==> src/rtl/fwd_sel_gen.sv <==
// Operand-forwarding select generator and load-use stall detector beside the ID/EX register.
// Optional build macro FWD_STAT_EN adds saturating stall/forward statistics counters.
module fwd_sel_gen #(
    parameter int REG_AW = 5,
    parameter int CNT_W  = 16
) (
    input  logic              clk,
    input  logic              rst_n,
    input  logic              id_valid,
    input  logic [REG_AW-1:0] id_rs,
    input  logic [REG_AW-1:0] id_rt,
    input  logic              id_use_rs,
    input  logic              id_use_rt,
    input  logic              id_wr_en,
    input  logic [REG_AW-1:0] id_wr_addr,
    input  logic              id_is_load,
    input  logic              flush,
    output logic              stall,
    output logic [1:0]        sel_rs,
    output logic [1:0]        sel_rt,
    output logic [CNT_W-1:0]  stat_stall,
    output logic [CNT_W-1:0]  stat_fwd
);

    typedef struct packed {
        logic              valid;
        logic              wr_en;
        logic [REG_AW-1:0] addr;
        logic              is_load;
    } trk_t;

    localparam logic [1:0] SEL_RF = 2'b00;
    localparam logic [1:0] SEL_A  = 2'b10;
    localparam logic [1:0] SEL_B  = 2'b11;

    trk_t       ex_q, ex_d, mem_q, mem_d;
    logic [1:0] sel_rs_q, sel_rs_d, sel_rt_q, sel_rt_d;
    logic       issue;

    // A load in EX cannot feed the next EX cycle, so only non-loads forward from EX.
    function automatic logic [1:0] fwd_code(input logic              used,
                                            input logic [REG_AW-1:0] src,
                                            input trk_t              ex,
                                            input trk_t              mem);
        logic [1:0] code;
        code = SEL_RF;
        if (used && src != '0) begin
            if (ex.valid && ex.wr_en && !ex.is_load && ex.addr == src)
                code = SEL_A;
            else if (mem.valid && mem.wr_en && mem.addr == src)
                code = SEL_B;
        end
        return code;
    endfunction

    // NOTE: stall is decoded from current state and ID inputs with no register, so an
    // asynchronous reset of ex_q removes it in the same cycle.
    always_comb begin
        stall = id_valid && !flush && ex_q.valid && ex_q.is_load && ex_q.wr_en
                && ex_q.addr != '0
                && ((id_use_rs && id_rs == ex_q.addr) || (id_use_rt && id_rt == ex_q.addr));
    end

    always_comb begin
        issue = id_valid && !stall && !flush;
        ex_d  = '0;
        if (issue) begin
            ex_d.valid   = 1'b1;
            ex_d.wr_en   = id_wr_en;
            ex_d.addr    = id_wr_addr;
            ex_d.is_load = id_is_load;
        end
        mem_d    = ex_q;
        sel_rs_d = issue ? fwd_code(id_use_rs, id_rs, ex_q, mem_q) : SEL_RF;
        sel_rt_d = issue ? fwd_code(id_use_rt, id_rt, ex_q, mem_q) : SEL_RF;
    end

    // NOTE: every sequential assignment is non-blocking so all stages update from the
    // same pre-edge values, just like the pipeline registers they model.
    always_ff @(posedge clk or negedge rst_n) begin
        if (!rst_n) begin
            ex_q     <= '0;
            mem_q    <= '0;
            sel_rs_q <= SEL_RF;
            sel_rt_q <= SEL_RF;
        end else begin
            ex_q     <= ex_d;
            mem_q    <= mem_d;
            sel_rs_q <= sel_rs_d;
            sel_rt_q <= sel_rt_d;
        end
    end

    assign sel_rs = sel_rs_q;
    assign sel_rt = sel_rt_q;

`ifdef FWD_STAT_EN
    logic [CNT_W-1:0] stat_stall_q, stat_stall_d, stat_fwd_q, stat_fwd_d;

    // Both counters saturate at all-ones instead of wrapping.
    always_comb begin
        stat_stall_d = stat_stall_q;
        stat_fwd_d   = stat_fwd_q;
        if (stall && stat_stall_q != '1)
            stat_stall_d = stat_stall_q + 1'b1;
        if ((sel_rs_d != SEL_RF || sel_rt_d != SEL_RF) && stat_fwd_q != '1)
            stat_fwd_d = stat_fwd_q + 1'b1;
    end

    always_ff @(posedge clk or negedge rst_n) begin
        if (!rst_n) begin
            stat_stall_q <= '0;
            stat_fwd_q   <= '0;
        end else begin
            stat_stall_q <= stat_stall_d;
            stat_fwd_q   <= stat_fwd_d;
        end
    end

    assign stat_stall = stat_stall_q;
    assign stat_fwd   = stat_fwd_q;
`else
    assign stat_stall = '0;
    assign stat_fwd   = '0;
`endif

endmodule

==> config.mk <==
export PLATFORM = ihp-sg13g2
export DESIGN_NAME = fwd_sel_gen
export DESIGN_NICKNAME = d
export VERILOG_FILES = /design/src/rtl/fwd_sel_gen.sv
export SDC_FILE = /design/constraint.sdc
export NUM_CORES = 1
export LEC_CHECK = 0
export BUFFER_PORTS_ARGS = -buffer_cell sg13g2_buf_4
export CORE_MARGIN = 35
export CORE_UTILIZATION = 30
export CTS_CLUSTER_SIZE = 7
export DETAILED_ROUTE_END_ITERATION = 10
export GPL_TIMING_DRIVEN = 0
export SYNTH_ARGS = -nofsm -noshare
export SYNTH_HDL_FRONTEND = slang
export SYNTH_SLANG_ARGS = --single-unit
==> constraint.sdc <==
create_clock -name clk -period 1 [get_ports clk]
set_clock_uncertainty 0.05 [all_clocks]
set_input_delay 0.1 -clock clk [delete_from_list [all_inputs] [get_ports clk]]
set_output_delay 0.1 -clock clk [all_outputs]
set_load 0.05 [all_outputs]
# == Word level (Yosys, flattened, before mapping) ==
# Index checks and enable logic that the tools add are counted.
# totals
register_bits,19
output_inout_bits,37
inputBits,23
elab_cells,50
# classes
reduce_logical,26
n_mux,9
eq_ne,6
# ops
op,n
== test 5 bit,6
logical AND 1 bit,19
two-way mux 2 bit,8
nonzero test 5 bit,3
two-way mux 8 bit,1
zero test 1 bit,3
logical OR 1 bit,1

# == Longest topological paths before layout ==
# Gate-level depths: netlist of run 1.
# logic_depth
word_depth,11
ltp_mapped,5
ltp_nobuf,4

# == Least setup slack after synthesis of run 1 ==
# No wires, ideal clock.
# synth_timing
path_type,register -> output
from,register ex_q[4] in the netlist's numbering
to,output stall
n_path_buf,1
arrival_ns,0.958
slack_ns,-0.108
path_stages_with_launch,6
t_required_ns,0.850
cell_sequence,dfrbpq_1 > xnor2_1 > nand3_1 > nor4_2 > buf_2 > or2_1
# synth_between
elab_chain_len,4
word_cells_on_any_way,8
cone_classes,eq/ne (2); reduce/logical (6)
# synth_lines
item,line,source
start: declaration,36,"trk_t ex_q, ex_d, mem_q, mem_d;"
start signal: assignment,82,ex_q <= '0;
start signal: assignment,87,ex_q <= ex_d;
== test 5 bit,61,&& ((id_use_rs && id_rs == ex_q.addr) || (id_use_rt && id_rt == ex_q.addr));
logical AND 1 bit,61,
logical OR 1 bit,61,
logical AND 1 bit (*),61,
end: declaration,18,"output logic stall,"
# Every way passes the cells marked *; elsewhere a longest branch is shown, timed or not.

# == Worst setup path in the final report of run 1 ==
# layout_timing
from,register ex_q[5] in the netlist's numbering
to,output stall
# Same word-level chain as after synthesis.

==> results.md, run 1 <==
* Placed insts at 198
* Fin. max-slew vios at 0
* Count leader, synth: buf_1
* Setup ws final at -252 ps
* Bufs on Longest Clock Path at 2
* Fillers at 401
* Wire length on Metal3 at 3090 um
* Ys flop type: dfrbpq_1
* IO Pins at 60
* Setup TNS at -1940 ps
* Req. time, crit path at 850 ps
* Skew-Pair Late Insertion Delay at 190 ps
* Finished Layout Cells at 223
* CP endpoint kind: output pin
* Dominant cells by area after synthesis: dfrbpq_1, buf_1, nor4_1
* Crit Path Max Fanout at 4
* Library cells used by synthesis at 23
* Antenna Diode Count at 0
* Initial antenna violation count at 0
* Sw Ratio at 22.7%
* Clock transition at path regs at 50 ps
* Leakage at 232 nW
* Core area at 6590 um^2
* Initial Util at 31.7%
* Vias in the first global route at 1128
* Failing checks: negative setup slack
* Final setup viols at 13
* Placed wire-length estimate at 4770 um
* Cell Rows at 21
* RSZ-0062 raised after global routing: yes
* DR iter-0 viols at 18
* Comb pwr share at 19.0%
* Sequential share of power at around three fifths
* I/O Buffers at 27
* VDD IR max at 6.15 mV
* TritonCTS clock tree: built
* Die Width at ~150 um
* Avg WL per Cell at 26.6 um
* Slew headroom at 90.5%
* Layout Area Growth over Synthesis at 49.9%
* Gpl congestion at 0.550
* Post-DRT Antenna Nets at 0
* First-pass GRT wire length at roughly 8100 um
* WL final at 5930 um
* Vias per inst at between 4 and 5
* Vias at 1043
* Nets at 245
* Die Ht at 153 um
* Metal2 WL at approximately 2600 um
* Largest family of logic cells by synthesized area: simple AND/OR/NAND/NOR gates
* H-tree level count at 2
* Inserted Clock Buffers at 5
* Post-route DRC violation count at 0
* Hold Vio Cnt, Final at 0
* Startpoint Class: flop
* Internal power of the cells at 0.00139 W
* Largest net degree at the start of global routing at 9
* Final total power at 0.00179 W
* Max-fanout violation count at 0
* Total die area at 23600 um^2
* Mapped Cells at 135
* Yosys top cell area share at between 40% and 50%
* Syn. warnings at 1
* Status: finished with violations
* Critical path type: reg -> out
* N_taps at 0
* Worst min path class: in -> reg
* Max-cap violations at 0
* Min cycle time layout at 1250 ps
* Mapped cell area at 2090 um^2
* Sw Pwr at 0.000407 W
* Sequential cell area fraction in the yosys report at approximately 45%
* CTS root buffer: buf_4
* Syn avg cell area at 15.5 um^2
* Most frequent cells after synthesis: buf_1, dfrbpq_1, nor4_1
* Final period utilization at 125%
* WL Metal4 at 195 um
* Layout cell share with drive strength beyond 1 at 25.6%
* Simple-gate share of the synthesized area at between 20% and 30%
* Largest area contributor in the netlist: dfrbpq_1
* Slew @ Worst Pin at ~240 ps
* Mux share of post-synthesis cell area at 0%
* Total GRT Usage at 3.29%
* XOR/XNOR share of the synthesized area at 13.9%
* Pwr dens at 573 nW/um^2
* Sink Count at 19
* Max Clock Freq at 0.799 GHz
* Yosys reg bits at 19
* Clock power share at about 22%
* Grt ovf at 0
* Compound-Gate Fraction of Synth Area at 2.25%
* DR pass1 iterations at 4
* Arr. time, crit path at 1100 ps
==> per-stage QoR <==
step                setup slack, ps  utilization [%]  area (um^2)  hold WS, ps
CTS                            -276             45.6         3010         2.53
global route                   -320             47.5         3130         5.24
global placement               -200             41.5         2740          145
finish                         -252             47.5         3130         10.3
detailed placement             -177             42.1         2770          145
floorplan                     -17.0                -         2340          140
==> sequential cells by signal (all words and copies together) (netlist names) <==
register / count
sel_rs: 2
mem_q: 7
ex_q: 8
sel_rt: 2
==> cell type report <==
class                   instances  area, um^2  area share (%)
repair buffers                 49         615            19.6
tie cells                      32         232            7.41
flip-flops and latches         19         940            30.0
inverters                       9        49.0            1.56
multi-input cells              73         963            30.7
clock buffers                   7        87.1            2.78
clock inverters                 1        5.44           0.174
plain buffers                  33         241            7.70
==> timing repair <==
action,CTS,global route
resized for setup,12,6
pin swaps,6,13
setup endpoints to repair,13,13
endpoints found under the hold margin,1,2
hold buffers,1,2
setup buffers,7,7
==> power groups by stage <==
stage	logic [W]	clock network, W	registers (W)
6_report	0.000342	0.000385	0.00107
2_1_floorplan	0.000214	0	0.00108
3_5_place_dp	0.000297	0	0.00108
3_3_place_gp	0.000293	0	0.00108
5_1_grt	0.000368	0.000429	0.00107
4_1_cts	0.000313	0.000396	0.00107
==> logic make-up after synthesis <==
kind of cell              count (synthesis)
DFF                                      19
buffers and inverters                    42
AOI/OAI and AO/OA                         4
xor gates and xnor gates                 20
and+or+nand+nor                          49
other                                     1
==> critical path: stages, from the launching register on <==
cell	delay (ps)
dfrbpq_2	220
xnor2_1	140
nand2_1	100
nor4_2	160
buf_2	120
or2_2	80
buf_8	90
==> final timing paths <==
path / startpoint / endpoint / slack (ps) / depth (start not counted)
worst max register to register: ex_q[3] / sel_rt[0] / -180 / 7
worst min-delay path: id_wr_en / ex_q[6] / 10 / 3
max in group asynchronous: rst_n / ex_q[1] / 330 / 3
min in group asynchronous: rst_n / mem_q[4] / 290 / 2
worst max-delay path: ex_q[5] / stall / -250 / 6
worst min register to register: ex_q[7] / mem_q[7] / 160 / 0
==> cell usage in the layout, fill, tap and decap left out <==
master	netlist	routed
nand4_1	3	3
and3_1	2	2
nand2b_1	2	2
dlygate4sd3_1	0	3
nand2_1	5	5
and2_1	3	2
buf_2	1	3
buf_8	0	2
nor3_1	1	1
and2_2	0	1
xnor2_1	10	10
and4_1	2	2
nor2_1	2	2
nor4_1	18	9
xor2_1	10	10
nand3_1	5	5
dfrbpq_1	19	14
buf_1	32	49
a22oi_1	2	2
inv_1	9	10
tielo	1	32
a21o_1	2	2
nand3b_1	1	1
buf_4	0	32
nor4_2	2	11
or2_2	0	1
dfrbpq_2	0	5
nor2b_2	2	2
==> layer usage <==
layer	global-route usage, %	part of all wire [%]
Metal5	0	0
Metal4	0.166	3.3
Metal3	6.59	52
Metal2	6.34	45
Note: power is estimated with default switching activity, not from simulation.
==> run 2, diff against run 1 <==
--- a/config.mk
+++ b/config.mk
@@ -11,6 +11,7 @@
 export CTS_CLUSTER_SIZE = 7
 export DETAILED_ROUTE_END_ITERATION = 10
 export GPL_TIMING_DRIVEN = 0
+export SETUP_SLACK_MARGIN = 0.2
 export SYNTH_ARGS = -nofsm -noshare
 export SYNTH_HDL_FRONTEND = slang
 export SYNTH_SLANG_ARGS = --single-unit
==> results.md, run 2 (synthesized netlist as in run 1, its figures left out) <==
* Cell Rows at 21 (unchanged)
* Most flop-heavy register: ex_q
* RSZ-0062 raised after global routing: yes
* Arr. time, crit path at 1370 ps (+270 ps)
* Critical path type: reg -> reg
* Status: finished with violations
* H-tree level count at 2 (unchanged)
* IO Pins at 60 (unchanged)
* Sequential share of power at 59.6% (about the same)
* Antenna Diode Count at 0 (unchanged)
* Dpl cell area at 2780 um^2 (+0.13%)
* Fillers at 391 (-2.5%)
* Post-DRT Antenna Nets at 0 (unchanged)
* Worst slack at placement at -184 ps (-7.23 ps)
* Min cycle time layout at 1380 ps (+128 ps)
* Failing checks: negative setup slack
* Die Ht at 153 um (unchanged)
* Layout cell share with drive strength beyond 1 at 26.7% (+1.1 points)
* Fin. max-slew vios at 0 (unchanged)
* Biggest regs: ex_q (8), mem_q (7)
* Layout Area Growth over Synthesis at 49.8% (about the same)
* CP endpoint kind: flop
* N_taps at 0 (unchanged)
* Largest net degree at the start of global routing at 9 (unchanged)
* Clock transition at path regs at 40 ps (about the same)
* WL final at 5920 um (-0.17%)
* Max FFs per register at 8 (unchanged)
* Req. time, crit path at 990 ps (+140 ps)
* I/O Buffers at 27 (unchanged)
* Clock power share at 21.4% (about the same)
* TritonCTS clock tree: built
* Pwr dens at 572 nW/um^2 (about the same)
* Avg WL per Cell at 26.8 um (+0.73%)
* DR iter-0 viols at 40 (+22)
* Total die area at 23600 um^2 (unchanged)
* Total GRT Usage at 3.33% (+0.041 points)
* Core area at 6590 um^2 (unchanged)
* VDD IR max at 7.11 mV (+16%)
* Final period utilization at 138% (+13 points)
* Comb pwr share at 19.0% (about the same)
* Max-cap violations at 0 (unchanged)
* Hold Vio Cnt, Final at 0 (unchanged)
* CTS root buffer: buf_4
* Vias per inst at 4.80 (+2.5%)
* First-pass GRT wire length at 8320 um (+2.2%)
* Crit Path Max Fanout at 4 (unchanged)
* Commonest non-fill, non-tap cell in the layout: buf_1
* Vias in the first global route at 1166 (+3.4%)
* Sink Count at 19 (unchanged)
* Most frequent cells in the layout: buf_1, tielo, buf_4
* Max Clock Freq at 0.725 GHz (-9.3%)
* DR pass1 iterations at 4 (unchanged)
* Max-fanout violation count at 0 (unchanged)
* Die Width at 153 um (unchanged)
* Placed wire-length estimate at 4840 um (+1.6%)
* Skew-Pair Late Insertion Delay at 190 ps (about the same)
* Slew headroom at 89.2% (-1.3 points)
* Leakage at 234 nW (+0.74%)
* Grt ovf at 0 (unchanged)
* Slew @ Worst Pin at 272 ps (+33.0 ps)
* Sw Ratio at 22.8% (+0.047 points)
* Setup ws final at -380 ps (-128 ps)
* Multi-input gate area at 1010 um^2 (+4.3%)
* Nets at 243 (-0.82%)
* Storage element area at 940 um^2 (unchanged)
* Final setup viols at 13 (unchanged)
* Sw Pwr at 0.000408 W (about the same)
* Vias at 1060 (+1.6%)
* Inserted Clock Buffers at 5 (unchanged)
* Bufs on Longest Clock Path at 2 (unchanged)
* Worst min path class: in -> reg
* Startpoint Class: flop
* Initial Util at 31.7% (unchanged)
* Internal power of the cells at 0.00138 W (-0.21%)
* Post-route DRC violation count at 0 (unchanged)
* Initial antenna violation count at 0 (unchanged)
* Gpl congestion at 0.550 (+0.11%)
* Design Area, Final at 3130 um^2 (about the same)
## run 2: area by class of cell
class,count,share of cell area (%)
buffer,33,7.71
inverter,9,1.56
tie,32,7.42
multi-input combinational,73,32.1
timing repair buffer,47,18.3
clock inverter,1,0.174
sequential,19,30.0
clock buffer,7,2.78
## run 2: final timing paths
| kind | endpoint | depth (start not counted) | startpoint | slack [ps] |
|---|---|---|---|---|
| min in group asynchronous | mem_q[4] | 2 | rst_n | 180 |
| max in group asynchronous | ex_q[5] | 3 | rst_n | 410 |
| setup reg to reg | sel_rs[1] | 11 | ex_q[4] | -380 |
| setup / recovery | sel_rs[1] | 11 | ex_q[4] | -380 |
| hold / removal | ex_q[6] | 3 | id_wr_en | 9 |
| hold reg to reg | mem_q[7] | 0 | ex_q[7] | 160 |
## run 2: routing by layer
metal | wire length (um) | vias to the layer above | track usage (%)
Metal1 | - | 586 | -
Metal2 | 2540 | 447 | 6.34
Metal3 | 3210 | 27 | 6.86
Metal4 | 164 | 0 | 0.0185
Metal5 | 0 | - | 0
## run 2: stage by stage
step / std cells / TNS, ps / power [W] / utilization (%) / hold slack, ps
6_report: 221 / -3170 / 0.00179 / 47.5 / 9.30
5_1_grt: 221 / -4130 / 0.00186 / 47.5 / 3.43
4_1_cts: 216 / -2460 / 0.00177 / 45.2 / 3.07
3_5_place_dp: 198 / -1610 / 0.00138 / 42.1 / 145
3_3_place_gp: 193 / -1790 / 0.00137 / 41.6 / 144
2_1_floorplan: 166 / -14.7 / 0.00129 / - / 140
## run 2: what timing repair did
action	CTS	global route
resized for setup	5	13
hold buffers	0	0
setup endpoints to repair	13	13
pin swaps	4	6
setup buffers	10	5
## run 2: critical path: stages, from the launching register on
cell and delay (ps):
dfrbpq_2 210, xnor2_1 130, buf_1 110, buf_1 80, buf_1 70, buf_1 70
buf_1 70, buf_1 70, buf_1 70, and3_1 120, a22oi_1 60, nor4_1 130
## run 2: power groups by stage
stage	registers [W]	logic (W)	clock network, W
final	0.00107	0.000341	0.000383
after global routing	0.00107	0.000368	0.000428
after CTS	0.00107	0.000310	0.000392
after detailed placement	0.00108	0.000298	0
after global placement	0.00108	0.000295	0
after floorplan	0.00108	0.000214	0
